### src/rtl/fetch_pkg.sv
// Shared pipeline definitions: NOP/HALT encodings, the IF/ID record with its
// bubble value, and the fetch state encoding.
package pipe_defs;

  localparam logic [15:0] NOP_INSTR = 16'h0800;
  localparam logic [4:0]  OP_HALT   = 5'b00000;

  typedef struct packed {
    logic [15:0] instr;
    logic [15:0] pc_inc;
    logic        valid;
  } ifid_t;

  localparam ifid_t BUBBLE = '{instr: NOP_INSTR, pc_inc: 16'h0000, valid: 1'b0};

  typedef enum logic [1:0] {
    FETCH = 2'd0,
    HOLD  = 2'd1,
    HALT  = 2'd2
  } fetch_state_t;

  function automatic logic is_halt(input logic [15:0] word);
    return word[15:11] == OP_HALT;
  endfunction

endpackage

### src/rtl/fetch_if.sv
// Instruction-memory request/response bus between the fetch stage (master)
// and the instruction cache (slave).
interface fetch_if;

  logic [15:0] imem_addr;
  logic        imem_rd;
  logic [15:0] imem_data;
  logic        imem_done;
  logic        imem_err;

  modport master (
    output imem_addr,
    output imem_rd,
    input  imem_data,
    input  imem_done,
    input  imem_err
  );

  modport slave (
    input  imem_addr,
    input  imem_rd,
    output imem_data,
    output imem_done,
    output imem_err
  );

endinterface

### src/rtl/rca_16b.sv
// 16-bit ripple-carry adder; the final carry is not exported since the PC
// incrementer wraps modulo 2^16.
module rca_16b (
  input  logic [15:0] a,
  input  logic [15:0] b,
  input  logic        c_in,
  output logic [15:0] sum
);

  logic [15:0] carry;

  assign carry[0] = c_in;

  for (genvar i = 0; i < 16; i++) begin : g_bit
    assign sum[i] = a[i] ^ b[i] ^ carry[i];
    if (i < 15) begin : g_carry
      assign carry[i+1] = (a[i] & b[i]) | (carry[i] & (a[i] ^ b[i]));
    end
  end

endmodule

### src/rtl/fetch.sv
// Instruction-fetch stage with one-entry skid buffer and the IF/ID register.
//
//   state | meaning
//   FETCH | request outstanding at pc; imem_rd=1, address held until done
//   HOLD  | response captured in skid while decode stalls; no request
//   HALT  | HALT instruction fetched; idle until a redirect
module fetch
  import pipe_defs::*;
(
  input  logic        clk,
  input  logic        rst,
  input  logic        stall_hazard,
  input  logic        redirect,
  input  logic [15:0] redirect_pc,
  fetch_if.master     imem,
  output logic [15:0] instruct,
  output logic [15:0] pc_inc,
  output logic        valid,
  output logic        err
);

  fetch_state_t state, state_n;
  logic [15:0]  pc, pc_n;
  logic [15:0]  tgt, tgt_n;
  logic         squash, squash_n;
  logic [15:0]  skid_instr, skid_instr_n;
  logic [15:0]  skid_pcinc, skid_pcinc_n;
  ifid_t        ifid, ifid_n;
  logic         err_n;
  logic         rd;
  logic [15:0]  pc_plus2;

  rca_16b u_pc_inc (
    .a    (pc),
    .b    (16'd2),
    .c_in (1'b0),
    .sum  (pc_plus2)
  );

  always_ff @(posedge clk or posedge rst) begin
    if (rst) begin
      state      <= FETCH;
      pc         <= 16'h0000;
      tgt        <= 16'h0000;
      squash     <= 1'b0;
      skid_instr <= NOP_INSTR;
      skid_pcinc <= 16'h0000;
      ifid       <= BUBBLE;
      err        <= 1'b0;
    end else begin
      state      <= state_n;
      pc         <= pc_n;
      tgt        <= tgt_n;
      squash     <= squash_n;
      skid_instr <= skid_instr_n;
      skid_pcinc <= skid_pcinc_n;
      ifid       <= ifid_n;
      err        <= err_n;
    end
  end

  always_comb begin
    state_n      = state;
    pc_n         = pc;
    tgt_n        = tgt;
    squash_n     = squash;
    skid_instr_n = skid_instr;
    skid_pcinc_n = skid_pcinc;
    ifid_n       = ifid;
    rd           = 1'b0;

    case (state)
      FETCH: begin
        rd = 1'b1;
        if (imem.imem_done && (redirect || squash)) begin
          // wrong-path data: drop it and restart at the newest target
          pc_n     = redirect ? redirect_pc : tgt;
          squash_n = 1'b0;
          if (redirect || !stall_hazard) ifid_n = BUBBLE;
        end else if (imem.imem_done && !stall_hazard) begin
          ifid_n = '{instr: imem.imem_data, pc_inc: pc_plus2, valid: 1'b1};
          pc_n   = pc_plus2;
          if (is_halt(imem.imem_data)) state_n = HALT;
        end else if (imem.imem_done) begin
          skid_instr_n = imem.imem_data;
          skid_pcinc_n = pc_plus2;
          pc_n         = pc_plus2;
          state_n      = HOLD;
        end else if (redirect) begin
          // the in-flight access cannot be aborted, so remember the target
          squash_n = 1'b1;
          tgt_n    = redirect_pc;
          ifid_n   = BUBBLE;
        end else if (!stall_hazard) begin
          ifid_n = BUBBLE;
        end
      end

      HOLD: begin
        if (redirect) begin
          pc_n    = redirect_pc;
          ifid_n  = BUBBLE;
          state_n = FETCH;
        end else if (!stall_hazard) begin
          ifid_n  = '{instr: skid_instr, pc_inc: skid_pcinc, valid: 1'b1};
          state_n = is_halt(skid_instr) ? HALT : FETCH;
        end
      end

      HALT: begin
        if (redirect) begin
          pc_n    = redirect_pc;
          ifid_n  = BUBBLE;
          state_n = FETCH;
        end else if (!stall_hazard) begin
          ifid_n = BUBBLE;
        end
      end

      default: begin
        state_n = FETCH;
      end
    endcase
  end

  assign err_n = err | (rd & (pc[0] | imem.imem_err));

  assign imem.imem_addr = pc;
  assign imem.imem_rd   = rd;
  assign instruct       = ifid.instr;
  assign pc_inc         = ifid.pc_inc;
  assign valid          = ifid.valid;

endmodule
### src/flat_wrapper.sv
// flat-port wrapper written by rule: the top's interface ports become plain ports
module fetch_flat import pipe_defs::*;
  (clk, rst, stall_hazard, redirect, redirect_pc, instruct, pc_inc, valid, err, imem_imem_addr, imem_imem_rd, imem_imem_data, imem_imem_done, imem_imem_err);
  fetch_if imem_i ();
  input  logic clk;
  input  logic rst;
  input  logic stall_hazard;
  input  logic redirect;
  input  logic [15:0] redirect_pc;
  output logic [15:0] instruct;
  output logic [15:0] pc_inc;
  output logic valid;
  output logic err;
  output wire logic [$bits(imem_i.imem_addr)-1:0] imem_imem_addr;
  output wire logic [$bits(imem_i.imem_rd)-1:0] imem_imem_rd;
  input wire logic [$bits(imem_i.imem_data)-1:0] imem_imem_data;
  input wire logic [$bits(imem_i.imem_done)-1:0] imem_imem_done;
  input wire logic [$bits(imem_i.imem_err)-1:0] imem_imem_err;
  assign imem_imem_addr = imem_i.imem_addr;
  assign imem_imem_rd = imem_i.imem_rd;
  assign imem_i.imem_data = imem_imem_data;
  assign imem_i.imem_done = imem_imem_done;
  assign imem_i.imem_err = imem_imem_err;
  fetch u_core (.clk(clk), .rst(rst), .stall_hazard(stall_hazard), .redirect(redirect), .redirect_pc(redirect_pc), .imem(imem_i), .instruct(instruct), .pc_inc(pc_inc), .valid(valid), .err(err));
endmodule
### config.mk
export PLATFORM = ihp-sg13g2
export DESIGN_NAME = fetch_flat
export DESIGN_NICKNAME = d
export VERILOG_FILES = /design/src/rtl/fetch_pkg.sv /design/src/rtl/fetch_if.sv /design/src/rtl/rca_16b.sv /design/src/rtl/fetch.sv /design/src/flat_wrapper.sv
export SDC_FILE = /design/constraint.sdc
export NUM_CORES = 1
export LEC_CHECK = 0
export BUFFER_PORTS_ARGS = -buffer_cell sg13g2_buf_2
export CORE_MARGIN = 20
export CORE_UTILIZATION = 50
export DETAILED_ROUTE_END_ITERATION = 10
export PLACE_DENSITY = 0.75
export SKIP_LAST_GASP = 1
export SYNTH_ARGS = -nofsm -noshare
export SYNTH_HDL_FRONTEND = slang
export SYNTH_SLANG_ARGS = --single-unit
### constraint.sdc
create_clock -name clk -period 2.4 [get_ports clk]
set_input_delay 0.12 -clock clk [delete_from_list [all_inputs] [get_ports clk]]
set_output_delay 0.12 -clock clk [all_outputs]
set_load 0.05 [all_outputs]
# Word-level counts from Yosys, hierarchy flattened
# Cells that the tools add are included.
[totals]
regBits = 101
wordCells = 107
[op_classes]
muxes = 29
n_reduce_logical = 19
bitwise_logic = 34
eq_ne = 14
[op_table]
columns = ["operator", "count"]
rows = [
  ["two-way mux 33 bit", 8],
  ["case mux 33 bit (3 select lines)", 1],
  ["two-way mux 16 bit", 5],
  ["case mux 16 bit (2 select lines)", 1],
  ["two-way mux 2 bit", 8],
  ["AND reduction 4 bit", 4],
  ["bitwise AND 1 bit", 14],
  ["XOR 1 bit", 14],
  ["logical NOT 5 bit", 2],
  ["inequality test 3 bit, second input constant", 3],
  ["inequality test 2 x 1 -> 1 bit, second input constant", 4],
  ["inequality test 4 x 2 -> 1 bit, second input constant", 2],
  ["case mux 2 bit (3 select lines)", 1],
  ["AND reduction 3 bit", 2],
  ["two-way mux 1 bit", 5],
  ["AND reduction 5 bit", 1],
  ["inequality test 2 bit, second input constant", 2],
  ["inverter 1 bit", 4],
  ["nonzero test 2 bit", 2],
  ["inequality test 3 x 2 -> 1 bit, second input constant", 1],
  ["nonzero test 3 bit", 1],
  ["equality test 2 x 1 -> 1 bit, second input constant", 1],
  ["equality test 2 bit, second input constant", 1],
  ["logical AND 1 bit", 2],
  ["5 further kinds", 7],
]

# Logic depth before layout (Yosys ltp)
# Gate-level depths: netlist of the first run.
[logic_depth]
word_depth = 18
mapped_depth = 10
mapped_depth_nobuf = 6

# Hierarchy
# A second synthesis of the first run with hierarchy kept.
[hier_totals]
hier_cells = 624
hier_area_um2 = 10411.2
[by_module_without_submodules]
columns = ["module", "area_per_inst_um2", "seq_area_each_um2", "instances", "cells_each"]
rows = [
  ["fetch", 9019.6, 4947.9, 1, 496],
  ["rca_16b", 1391.6, 0.0, 1, 128],
]

# Least setup slack after synthesis of the first run
# No wires, ideal clock.
[synth_path]
path_type = "register -> register"
from = "register u_core.pc[3] (netlist: u_core.imem.imem_addr[3])"
to = "register u_core.pc[13] (netlist: u_core.imem.imem_addr[13])"
path_slack_ns = 1.068
path_buffers = 3
arrival_ns = 1.214
required_ns = 2.282
stages_incl_launch_ff = 9
path_cell_list = "dfrbpq_1 buf_8 nand4_1 buf_4 or4_1 buf_4 nor4_2 o21ai_1 nand2_1"
[synth_between]
elab_chain_len = 15
[synth_lines]
columns = ["item", "line_no", "rtl"]
rows = [
  ["start, declared", "fetch.sv:23", "logic [15:0] pc, pc_n;"],
  ["start signal, assigned", "fetch.sv:52", "pc <= pc_n;"],
  ["bitwise AND 1 bit (*) (10 in series)", "rca_16b.sv:17", "assign carry[i+1] = (a[i] & b[i]) | (carry[i] & (a[i] ^ b[i]));"],
  ["XOR 1 bit (*)", "rca_16b.sv:15", "assign sum[i] = a[i] ^ b[i] ^ carry[i];"],
  ["two-way mux 16 bit", "fetch.sv:84", "end else if (imem.imem_done) begin"],
  ["two-way mux 16 bit (*)", "fetch.sv:80", "end else if (imem.imem_done && !stall_hazard) begin"],
  ["two-way mux 16 bit (*)", "fetch.sv:75", "if (imem.imem_done && (redirect || squash)) begin"],
  ["case mux 16 bit (2 select lines) (*)", "fetch.sv:72", "case (state)"],
]
# Mark *: on every way between the ends. The rest lies on a longest branch, timed or not. The select of a mux whose other input is x is not followed.
# A chain may end at the register's enable or synchronous reset.

# Worst setup path in the final report of the first run
[layout_path]
from = "register u_core.state[1]"
to = "register u_core.pc[10] (netlist: u_core.imem.imem_addr[10])"
[layout_between]
elab_chain_len = 4
word_cells_on_any_way = 9
[layout_lines]
columns = ["item", "line_no", "rtl"]
rows = [
  ["start, declared", "fetch.sv:22", "fetch_state_t state, state_n;"],
  ["start signal, assigned", "fetch.sv:51", "state <= state_n;"],
  ["equality test 2 x 1 -> 1 bit / equality test 2 bit (equally long branches)", "fetch.sv:72", ""],
  ["OR reduction 2 bit (no source line)", "n/a", ""],
  ["inequality test 2 x 1 -> 1 bit (no source line) / nonzero test 2 bit (equally long branches)", "n/a", ""],
  ["AND reduction 3 bit (no source line)", "n/a", ""],
]
# Parallel ways exist; a longest one is shown, timed or not.

==> metrics.md, run 1 <==
| Metric | Value |
|---|---|
| Die Y | `177 um` |
| Failing checks | `fanout limit` |
| I/O pin total | `89` |
| Number of I/O port buffers | `88` |
| Layout Cells excl Fill | `671` |
| Core Box Area | `18000 um^2` |
| Status | `finished with violations` |
| Syn_nets | `550` |
| CTS tree | `done` |
| Metal4 Wirelength | `444 um` |
| Synth cell types | `31` |
| FMAX | `665 MHz` |
| Critical Path Fanout Max | `8` |
| Share of cells above drive strength 1 | `17.3%` |
| Minimum clock period | `1.50 ns` |
| Synth Flop Type | `dfrbpq_1` |
| WL Metal2 | `9770 um` |
| Placed inst area | `9960 um^2` |
| CTS clock-pin slew for the worst setup and hold paths | `0.04 ns` |
| Worst Path Required | `2.61 ns` |
| Clock buffer count from CTS | `17` |
| GPL Wtd Cong | `0.543` |
| Worst setup margin | `0.896 ns` |
| Hold Path Origin | `stall_hazard` |
| Critical Path Max Stage Delay | `0.26 ns` |
| Via count | `4264` |
| Ys Warns | `1` |
| Initial Util | `51.8%` |
| Bufs and invs on worst path | `3` |
| Unrepaired setup endpoints after global routing | `false` |
| Detailed Route WL | `18400 um` |
| First-pass GRT wire length | `29200 um` |
| Pwr Total | `0.00583 W` |
| Setup Crit Path Kind | `flip-flop to flip-flop` |
| Placement Rows | `35` |
| Drt pass-1 iters | `4` |
| Tot GR Track Use | `8.05%` |
| Logic pwr share | `26.4%` |
| Post-synthesis sequential area ratio | `53.0%` |
| Worst Hold Class | `primary input to flip-flop` |
| Net Sw Frac | `29.0%` |
| Pin count of the biggest net entering global routing | `17` |
| Metal3 WL post-DR | `8170 um` |
| Hold Buf Count CTS | `33` |
| Area grow syn2layout | `17.3%` |
| Number of global-route vias before repair | `4575` |
| Setup Skew | `0.00403 ns` |
| CTS Root Cell | `buf_4` |
| Placed Cells | `610` |
| Slew Viols, Final | `0` |
| Post-synthesis cell area | `9340 um^2` |
| Clk sink count | `101` |
| Internal power | `0.00414 W` |
| Mapped Avg Cell Area | `18.2 um^2` |
| GRT Residual Overflow | `0` |
| H-tree Lvls | `4` |
| Register share of total power | `57.5%` |
| Initial DRC count | `174` |
| Number of nets in the layout | `700` |
| CP Cell Sequence | `or2_1 > inv_8 > nand2_1 > buf_1 > buf_1 > nor4_1 > o21ai_1 > o21ai_1` |
| Worst setup EP type | `flip-flop` |
| Die width | `177 um` |
| Critical path arrival | `1.72 ns` |
| Post-CTS Setup Bufs | `0` |
| Setup violators final | `0` |
| Placement Setup Slack | `0.905 ns` |
| DP HPWL | `14200 um` |
| Leakage | `515 nW` |
| Worst-Margin Slew | `0.352 ns` |
| Slew margin rel. | `85.9%` |
| Vias per Instance | `6.35` |
| Power Density | `532 nW/um^2` |
| Worst vdd ir | `0.0103 V` |
| Tcrit/Tclk final | `62.7%` |
| CTS max path bufs | `2` |
| Switch Pwr | `0.00169 W` |
| Cell family with most CP delay | `simple AND/OR/NAND/NOR gates` |
| Clock Power Share | `16.0%` |
| Initial antenna violation count | `0` |
| CP startpoint | `u_core.state[1]` |
| Yosys reg bits | `101` |
| Clk Latency, worst-skew pair | `0.34 ns` |
| Max-cap viol count | `0` |
| Diode count | `0` |
| Crit-path slowest cell | `or2_1` |
| Die area | `31200 um^2` |
| Setup tns final | `0 ns` |
| Synth Instances | `512` |
| Worst setup SP type | `flip-flop` |
| Residual DRC count | `0` |
| Post-route ant nets | `0` |
| Wire length per cell | `27.4 um` |
| Final Hold Vio Count | `0` |
| Worst reg2reg startpoint | `u_core.state[1]` |
| Max-fanout violation count | `1` |
| Cell area after layout | `11000 um^2` |
| Num tapcells | `0` |
| CTS resizes | `0` |
## tightest hold or removal path: cells and delay by family
family,cells,cell delay [ns]
compound gates,3,0.15
buf+inv,1,0.09
simple gates,1,0.05
## registers in the layout (all words and copies together), names as in the netlist
| name | cells |
|---|---|
| u_core.imem.imem_addr | 16 |
| u_core.instruct | 16 |
| u_core.pc_inc | 16 |
| u_core.skid_instr | 16 |
| u_core.skid_pcinc | 16 |
| u_core.tgt | 16 |
| u_core.state | 2 |
| u_core.err | 1 |
| u_core.squash | 1 |
| u_core.valid | 1 |
## cells in the mapped netlist, types with 2 or more instances
library cell	number	area (um^2)
nor2_1	9	65.3
o21ai_1	101	916
nand3_1	7	63.5
buf_4	13	189
nand2b_1	7	63.5
nor4_2	8	174
xnor2_1	12	174
nand2_1	68	494
buf_2	22	200
or2_1	3	27.2
mux2_1	39	708
a221oi_1	4	58.1
nor3_1	4	36.3
a21o_1	2	25.4
nand4_1	8	87.1
a22oi_1	43	466
nor4_1	4	43.5
and2_1	8	72.6
buf_1	6	43.5
nor2b_1	4	36.3
xor2_1	2	29.0
inv_1	15	81.6
a21oi_1	9	81.6
buf_8	7	165
dfrbpq_1	101	4950
## layer usage
layer / global-route usage (%) / vias up / share of wire, %
Metal5: 0 / - / 0.16
Metal4: 0.0293 / 3 / 2.4
Metal3: 12.7 / 115 / 44
Metal2: 20.4 / 1938 / 53
Metal1: - / 2208 / -
## worst paths after layout
path | depth (start not counted) | to | slack (ns)
hold reg to reg | 2 | u_core.instruct[2] | 0.28
max in group asynchronous | 5 | u_core.imem.imem_addr[6] | 1.60
hold / removal | 5 | u_core.instruct[11] | 0.11
min in group asynchronous | 2 | u_core.skid_instr[13] | 0.12
setup / recovery | 8 | u_core.imem.imem_addr[10] | 0.90
setup reg to reg | 8 | u_core.imem.imem_addr[10] | 0.90
## per-stage QoR
step / util (%) / hold WS, ns
after floorplan: - / 0.201
after global placement: 55.2 / 0.270
after detailed placement: 55.2 / 0.275
after CTS: 60.7 / 0.0875
after global routing: 60.7 / 0.115
final: 60.7 / 0.110
## power by group through the flow
stage          Sequential [W]  Combinational, W  Clock, W
2_1_floorplan         0.00359          0.000939         0
3_3_place_gp          0.00336           0.00148         0
3_5_place_dp          0.00338           0.00150         0
4_1_cts               0.00335           0.00155  0.000951
5_1_grt               0.00340           0.00168   0.00101
6_report              0.00335           0.00154  0.000936
## cells in the final DEF, fill, tap and decap left out, types with 12 or more instances in the layout
cell type | synthesis | routed
xnor2_1 | 12 | 12
dlygate4sd3_1 | 0 | 33
buf_1 | 6 | 58
mux2_1 | 39 | 39
buf_8 | 7 | 16
buf_2 | 22 | 88
a22oi_1 | 43 | 43
nand2_1 | 68 | 68
inv_1 | 15 | 26
o21ai_1 | 101 | 101
dfrbpq_1 | 101 | 101
## cell families after synthesis
kind of cell,synth area share (%)
AOI/OAI and AO/OA,16.7
xor gates and xnor gates,2.18
buffers and inverters,7.46
DFF,53.0
muxes,7.58
and+or+nand+nor,13.1
## layout make-up
cell class,count,area [um^2]
Inverter,16,99.8
Fill cell,911,7080
Sequential cell,101,4950
Clock buffer,17,392
Timing Repair Buffer,179,1760
Multi-Input combinational cell,347,3700
Clock inverter,11,59.9
Note: power is estimated with default switching activity, not from simulation.
==> run 2, diff against run 1 <==
--- a/config.mk
+++ b/config.mk
@@ -5,11 +5,12 @@
 export SDC_FILE = /design/constraint.sdc
 export NUM_CORES = 1
 export LEC_CHECK = 0
+export ABC_AREA = 1
 export BUFFER_PORTS_ARGS = -buffer_cell sg13g2_buf_2
 export CORE_MARGIN = 20
 export CORE_UTILIZATION = 50
 export DETAILED_ROUTE_END_ITERATION = 10
-export PLACE_DENSITY = 0.75
+export PLACE_DENSITY = 0.76
 export SKIP_LAST_GASP = 1
 export SYNTH_ARGS = -nofsm -noshare
 export SYNTH_HDL_FRONTEND = slang
==> constraint.sdc (replaced) <==
create_clock -name clk -period 1.55 [get_ports clk]
set_input_delay 0.0775 -clock clk [delete_from_list [all_inputs] [get_ports clk]]
set_output_delay 0.0775 -clock clk [all_outputs]
set_load 0.05 [all_outputs]
==> metrics.md, run 2 <==
| Metric | Value |
|---|---|
| Status | `finished with violations` |
| Failing checks | `fanout limit` |
| H-tree Lvls | `4 (unchanged)` |
| Leakage | `448 nW (-13%)` |
| Initial DRC count | `216 (+24%)` |
| Internal power | `0.00696 W (+68%)` |
| Minimum clock period | `1.43 ns (-0.0748 ns)` |
| Critical path arrival | `1.64 ns (-0.08 ns)` |
| Number of I/O port buffers | `88 (unchanged)` |
| Yosys reg bits | `101 (unchanged)` |
| Vias per Instance | `5.94 (-6.6%)` |
| Worst Path Required | `1.76 ns (-0.85 ns)` |
| Number of global-route vias before repair | `4388 (-4.1%)` |
| I/O pin total | `89 (unchanged)` |
| FMAX | `699 MHz (+5.2%)` |
| Core Box Area | `17000 um^2 (-5.6%)` |
| First-pass GRT wire length | `28500 um (-2.7%)` |
| Post-synthesis cell area | `8830 um^2 (-5.5%)` |
| Setup Skew | `0.00443 ns (+0.000403 ns)` |
| Mux share of post-synthesis cell area | `4.54% (-3.0 points)` |
| Mapped Avg Cell Area | `16.5 um^2 (-9.6%)` |
| Setup violators final | `0 (unchanged)` |
| Power Density | `929 nW/um^2 (+74%)` |
| Pin count of the biggest net entering global routing | `17 (unchanged)` |
| Wire length per cell | `25.0 um (-8.8%)` |
| Clock buffer count from CTS | `17 (unchanged)` |
| Die Y | `173 um (-2.2%)` |
| Placement Rows | `34 (-2.9%)` |
| Max-fanout violation count | `1 (unchanged)` |
| Ys Warns | `1 (unchanged)` |
| Final Hold Vio Count | `0 (unchanged)` |
| Compound-Gate Fraction of Synth Area | `18.3% (+1.6 points)` |
| Cell area after layout | `10900 um^2 (-0.15%)` |
| Die width | `173 um (-2.2%)` |
| Most common cell after layout, fill and taps aside | `buf_2` |
| Clk sink count | `101 (unchanged)` |
| Unrepaired setup endpoints after global routing | `true` |
| CP dominant cell by count | `nor3_2` |
| Placed Cells | `664 (+8.9%)` |
| Filler instances | `864 (-5.2%)` |
| Fin util | `64.2% (+3.5 points)` |
| Detailed Route WL | `18100 um (-1.7%)` |
| Register share of total power | `53.6% (-3.9 points)` |
| Share of cells above drive strength 1 | `18.4% (+1.1 points)` |
| Synth top area share | `56.1% (+3.1 points)` |
| Switch Pwr | `0.00320 W (+89%)` |
| CTS max path bufs | `2 (unchanged)` |
| Clock Power Share | `14.3% (-1.7 points)` |
| Synth Flop Type | `dfrbpq_1` |
| Xor and xnor fraction of the mapped netlist area | `1.48% (-0.70 points)` |
| Drt pass-1 iters | `4 (unchanged)` |
| Via count | `4293 (+0.68%)` |
| Net Sw Frac | `31.5% (+2.5 points)` |
| Die area | `29900 um^2 (-4.3%)` |
| Residual DRC count | `0 (unchanged)` |
| WL Metal2 | `9640 um (-1.3%)` |
| Critical Path Fanout Max | `5 (-3)` |
| Top Metal Used | `Metal4` |
| Worst Hold Class | `primary input to asynchronous set/reset pin` |
| Logic pwr share | `32.1% (+5.7 points)` |
| Worst vdd ir | `0.0137 V (+33%)` |
| Max-cap viol count | `0 (unchanged)` |
| GPL Wtd Cong | `0.534 (-1.6%)` |
| Metal4 Wirelength | `444 um (unchanged)` |
| Initial Util | `51.8% (about the same)` |
| Metal3 WL post-DR | `8010 um (-1.9%)` |
| Post-synthesis sequential area ratio | `56.1% (+3.1 points)` |
| Critical Path Max Stage Delay | `0.21 ns (-0.05 ns)` |
| Tcrit/Tclk final | `92.2% (+30 points)` |
| Setup tns final | `0 ns (unchanged)` |
| GRT Residual Overflow | `0 (unchanged)` |
| Worst setup SP type | `flip-flop` |
| Commonest cells after routing, fill and taps aside | `99 x buf_2, 97 x dfrbpq_1, 83 x nand2_1` |
| Initial antenna violation count | `0 (unchanged)` |
| DP HPWL | `14300 um (+1.1%)` |
| Hold WS | `0.0151 ns (-0.0949 ns)` |
| Area contributors post-synth | `dfrbpq_1 56%, o21ai_1 8.4%, nand2_1 6.9%, a22oi_1 4.9%, mux2_1 4.3%` |
| Diode count | `0 (unchanged)` |
| Synth Instances | `535 (+4.5%)` |
| Area grow syn2layout | `23.9%` |
| CTS Root Cell | `buf_4` |
| Leading area contributor after synthesis | `dfrbpq_1` |
| Synth cell types | `23 (-26%)` |
| Placed inst area | `9990 um^2 (+0.27%)` |
| Most common cell in the synthesized netlist | `dfrbpq_1` |
| Slew margin rel. | `86.4% (+0.48 points)` |
| Crit-path slowest cell | `dfrbpq_2` |
| Simple-Gate Fraction of Synth Area | `12.9% (-0.20 points)` |
| Syn_nets | `573 (+4.2%)` |
| Tot GR Track Use | `8.17% (+0.13 points)` |
| Number of nets in the layout | `752 (+7.4%)` |
| Worst setup EP type | `flip-flop` |
| Synth top cells by count | `101 x dfrbpq_1, 84 x nand2_1, 82 x o21ai_1` |
| Layout Cells excl Fill | `723 (+7.7%)` |
| Largest family of logic cells by synthesized area | `compound AO/OA/AOI/OAI gates` |
| Setup Crit Path Kind | `flip-flop to flip-flop` |
| Clk Latency, worst-skew pair | `0.34 ns (about the same)` |
| Post-route ant nets | `0 (unchanged)` |
| CTS clock-pin slew for the worst setup and hold paths | `0.04 ns (about the same)` |
| CP Cell Sequence | `nand2_2 > nor3_2 > nand4_1 > buf_2 > nor3_2 > nand3_1 > buf_1 > nor2_1 > xnor2_1 > nand2_1 > a22oi_1` |
| Num tapcells | `0 (unchanged)` |
| Worst-Margin Slew | `0.340 ns (-0.0121 ns)` |
| Slew Viols, Final | `0 (unchanged)` |
| CTS tree | `done` |
-- run 2: cell count changes after synthesis, sizes merged, moves of 10 or more --
cell / delta
nand2: +17
nor4: -11
nor2: +27
a21oi: +10
mux2: -17
o21ai: -19
a221oi: +11
buf: -17
inv: +50
-- run 2: power groups by stage --
stage / logic [W] / registers, W / clock network [W]
after global routing: 0.00356 / 0.00552 / 0.00157
final: 0.00327 / 0.00545 / 0.00145
after CTS: 0.00327 / 0.00545 / 0.00147
after global placement: 0.00316 / 0.00544 / 0
after floorplan: 0.00151 / 0.00611 / 0
after detailed placement: 0.00321 / 0.00549 / 0
-- run 2: layer usage --
layer,vias up,global-route usage (%)
Metal1,2269,-
Metal4,0,0
Metal5,-,0
Metal2,1945,20.8
Metal3,79,12.9
-- run 2: worst max-delay path, delay by kind of cell (launching register included) --
family / cells / cell delay [ns]
xor+xnor: 1 / 0.14
buf+inv: 2 / 0.22
simple gates: 7 / 0.65
flops: 1 / 0.21
compound gates: 1 / 0.08
-- run 2: area by class of cell --
class | count | area, um^2 | share of cell area, %
sequential | 101 | 4960 | 45.3
multi-input combinational | 337 | 3300 | 30.2
timing repair buffer | 191 | 1870 | 17.1
clock buffer | 17 | 392 | 3.58
inverter | 66 | 363 | 3.32
clock inverter | 11 | 59.9 | 0.547
-- run 2: path summary, 6_finish.rpt --
path / from / endpoint / slack (ns) / cells past startpoint
worst max register to register: u_core.imem.imem_addr[1] / u_core.pc_inc[13] / 0.12 / 11
max in group asynchronous: rst / u_core.pc_inc[5] / 1.03 / 4
worst min-delay path: rst / u_core.skid_instr[10] / 0.02 / 2
min in group clk: redirect_pc[0] / u_core.imem.imem_addr[0] / 0.02 / 3
worst min register to register: u_core.err / u_core.err / 0.29 / 1
worst max-delay path: u_core.imem.imem_addr[1] / u_core.pc_inc[13] / 0.12 / 11
-- run 2: logic make-up after synthesis --
logic type | count (synthesis)
DFF | 101
buffers and inverters | 97
muxes | 22
and+or+nand+nor | 146
xor gates and xnor gates | 9
AOI/OAI and AO/OA | 160
-- run 2: metrics by stage --
stage                     worst slack [ns]  total power, W
after floorplan                    -0.0521         0.00762
after global placement              0.0834         0.00860
after detailed placement            0.0148         0.00870
after CTS                          0.00809          0.0102
after global routing               -0.0126          0.0107
final                                0.120          0.0102
-- run 2: what timing repair did --
item / CTS / global route
gates cloned: 0 / 0
hold buffers: 25 / 3
setup buffers: 2 / 1
endpoints found under the hold margin: 40 / 3
resized for setup: 0 / 5
endpoints found under the setup margin: 1 / 49
pin swaps: 1 / 1
==> run 3, diff against run 2 <==
--- a/config.mk
+++ b/config.mk
@@ -8,9 +8,9 @@
 export ABC_AREA = 1
 export BUFFER_PORTS_ARGS = -buffer_cell sg13g2_buf_2
 export CORE_MARGIN = 20
-export CORE_UTILIZATION = 50
+export CORE_UTILIZATION = 30
 export DETAILED_ROUTE_END_ITERATION = 10
-export PLACE_DENSITY = 0.76
+export PLACE_DENSITY = 0.5
 export SKIP_LAST_GASP = 1
 export SYNTH_ARGS = -nofsm -noshare
 export SYNTH_HDL_FRONTEND = slang
==> metrics.md, run 3 (synthesis gave the netlist of run 2 again) <==
| Metric | Value |
|---|---|
| FF-to-FF path depth | `10 (-1)` |
| Max-fanout violation count | `1 (unchanged)` |
| Max-cap viol count | `0 (unchanged)` |
| CP startpoint | `u_core.imem.imem_addr[1]` |
| I/O pin total | `89 (unchanged)` |
| CTS max path bufs | `2 (unchanged)` |
| Clock Power Share | `21.5% (+7.2 points)` |
| Setup violators final | `0 (unchanged)` |
| FMAX | `692 MHz (-1.1%)` |
| H-tree Lvls | `4 (unchanged)` |
| Final Hold Vio Count | `0 (unchanged)` |
| Die area | `44700 um^2 (+50%)` |
| CTS clock-pin slew for the worst setup and hold paths | `0.03 ns (about the same)` |
| Internal power | `0.00778 W (+12%)` |
| Setup tns final | `0 ns (unchanged)` |
| Diode count | `0 (unchanged)` |
| Most common cell after layout, fill and taps aside | `buf_2` |
| Critical Path Max Stage Delay | `0.19 ns (-0.02 ns)` |
| Number of nets in the layout | `751 (-0.13%)` |
| Drt pass-1 iters | `4 (unchanged)` |
| Share of cells above drive strength 1 | `19.4% (+1.0 points)` |
| Leakage | `1130 nW (+150%)` |
| Worst setup SP type | `flip-flop` |
| Worst Hold Class | `primary input to flip-flop` |
| Setup Skew | `0.00538 ns (+0.000955 ns)` |
| Residual DRC count | `0 (unchanged)` |
| Detailed Route WL | `20200 um (+12%)` |
| Initial antenna violation count | `0 (unchanged)` |
| Switch Pwr | `0.00342 W (+7.1%)` |
| Reg2reg setup slack | `0.10 ns (-0.02 ns)` |
| Placement Rows | `44 (+29%)` |
| Logic pwr share | `29.8% (-2.3 points)` |
| CP dominant cell by count | `nor3_2` |
| Area grow syn2layout | `27.9%` |
| Number of global-route vias before repair | `4657 (+6.1%)` |
| Clock buffer count from CTS | `17 (unchanged)` |
| Wire length per cell | `27.8 um (+11%)` |
| Critical path arrival | `1.62 ns (-0.02 ns)` |
| Status | `finished with violations` |
| Pwr Total | `0.0112 W (+10%)` |
| Crit-path slowest cell | `dfrbpq_2` |
| Worst Path Required | `1.72 ns (-0.04 ns)` |
| Initial DRC count | `170 (-21%)` |
| Layout Cells excl Fill | `726 (+0.41%)` |
| Unrepaired setup endpoints after global routing | `true` |
| Filler instances | `1807 (+110%)` |
| Initial Util | `31.1% (-21 points)` |
| Fin util | `39.7% (-25 points)` |
| Failing checks | `fanout limit` |
| Power Density | `993 nW/um^2 (+6.8%)` |
| Pin count of the biggest net entering global routing | `17 (unchanged)` |
| Placed Cells | `670 (+0.90%)` |
| Worst-Margin Slew | `0.273 ns (-0.0674 ns)` |
| First-pass GRT wire length | `31000 um (+9.0%)` |
| Via count | `4292 (-0.023%)` |
| Slew margin rel. | `89.1% (+2.7 points)` |
| Num tapcells | `0 (unchanged)` |
| Tot GR Track Use | `6.18% (-2.0 points)` |
| Register share of total power | `48.7% (-4.9 points)` |
| Core Box Area | `28400 um^2 (+67%)` |
| Worst setup path endpoint | `u_core.imem.imem_addr[14]` |
| CP Cell Sequence | `nand2_2 > nor3_2 > nand4_1 > nor3_2 > nand3_1 > buf_4 > nor3_2 > xor2_1 > nand2_1 > a21oi_1` |
| Post-route ant nets | `0 (unchanged)` |
| DP HPWL | `16300 um (+14%)` |
| Net Sw Frac | `30.6% (-0.91 points)` |
| Die Y | `212 um (+22%)` |
| Vias per Instance | `5.91 (-0.44%)` |
| Setup Crit Path Kind | `flip-flop to flip-flop` |
| Critical R2R Capture | `u_core.imem.imem_addr[14]` |
| CTS tree | `done` |
| Worst vdd ir | `0.0117 V (-15%)` |
| GPL Wtd Cong | `0.522 (-2.2%)` |
| Minimum clock period | `1.45 ns (+0.0157 ns)` |
| Commonest cells after routing, fill and taps aside | `100 x buf_2, 97 x dfrbpq_1, 83 x nand2_1` |
| Worst reg2reg startpoint | `u_core.imem.imem_addr[1]` |
| Clk sink count | `101 (unchanged)` |
| Critical Path Fanout Max | `3 (-2)` |
| Slew Viols, Final | `0 (unchanged)` |
| Worst setup EP type | `flip-flop` |
| CTS Root Cell | `buf_8` |
| Number of I/O port buffers | `88 (unchanged)` |
| Tcrit/Tclk final | `93.3% (+1.0 points)` |
| GRT Residual Overflow | `0 (unchanged)` |
| Die width | `212 um (+22%)` |
| Clk Latency, worst-skew pair | `0.30 ns (-0.04 ns)` |
==> run 3: cell count changes in the layout (fill, tap and decap cells not counted) <==
cell / previous run / this run
buf_16: 0 / 16
buf_8: 19 / 6
dlygate4sd3_1: 28 / 18
buf_1: 61 / 69
a21oi_1: 20 / 18
a21oi_2: 0 / 2
nor2_1: 35 / 33
nor2_2: 1 / 3
buf_2: 99 / 100
buf_4: 1 / 2
nor3_1: 2 / 3
nor3_2: 4 / 3
==> run 3: worst min-delay path by stage <==
stage                                   from                         to  slack (ns)  depth (start not counted)
final                     imem_imem_data[11]      u_core.skid_instr[11]        0.01                          4
after CTS                    redirect_pc[11]  u_core.imem.imem_addr[11]       0.004                          3
after global routing      imem_imem_data[11]      u_core.skid_instr[11]        0.02                          4
after global placement            u_core.err                 u_core.err        0.27                          1
after floorplan           imem_imem_data[15]      u_core.skid_instr[15]        0.18                          2
after detailed placement  u_core.instruct[9]         u_core.instruct[9]        0.28                          2
==> run 3: cell type report <==
class / count / area (um^2) / area share [%]
multi-input combinational: 337 / 3310 / 29.3
clock buffer: 21 / 778 / 6.90
timing repair buffer: 190 / 1820 / 16.1
clock inverter: 11 / 59.9 / 0.531
inverter: 66 / 363 / 3.22
sequential: 101 / 4960 / 43.9
==> run 3: power by group through the flow <==
stage | registers, W | clock network (W) | logic [W]
floorplan | 0.00611 | 0 | 0.00151
detailed placement | 0.00550 | 0 | 0.00330
CTS | 0.00547 | 0.00245 | 0.00335
global placement | 0.00548 | 0 | 0.00328
finish | 0.00545 | 0.00241 | 0.00334
global route | 0.00555 | 0.00255 | 0.00368
==> run 3: through the flow <==
stage	worst slack [ns]	instance area, um^2	hold slack [ns]
finish	0.105	11300	0.0121
CTS	0.0571	11200	0.00414
global route	-0.0484	11300	0.0196
detailed placement	-0.0455	10100	0.281
floorplan	-0.0521	8840	0.177
global placement	0.0156	10100	0.271
==> run 3: worst max-delay path: cells and delay by family, from the launching register on <==
family          cells  cell delay, ns
simple gates        7            0.78
flops               1            0.19
xor+xnor            1            0.19
buf+inv             1            0.10
compound gates      1            0.07
==> run 3: routing by layer <==
metal | share of wire, % | wire (um) | global-route usage (%)
Metal2 | 49 | 9850 | 14.2
Metal3 | 50 | 10100 | 10.9
Metal4 | 1.4 | 286 | 0
Metal5 | 0 | 0 | 0
==> run 3: timing repair <==
item	4_1_cts	5_1_grt
hold buffers	18	0
setup buffers	3	3
resized for setup	0	12
setup endpoints to repair	5	42
gates cloned	0	0
endpoints found under the hold margin	33	0
pin swaps	1	8
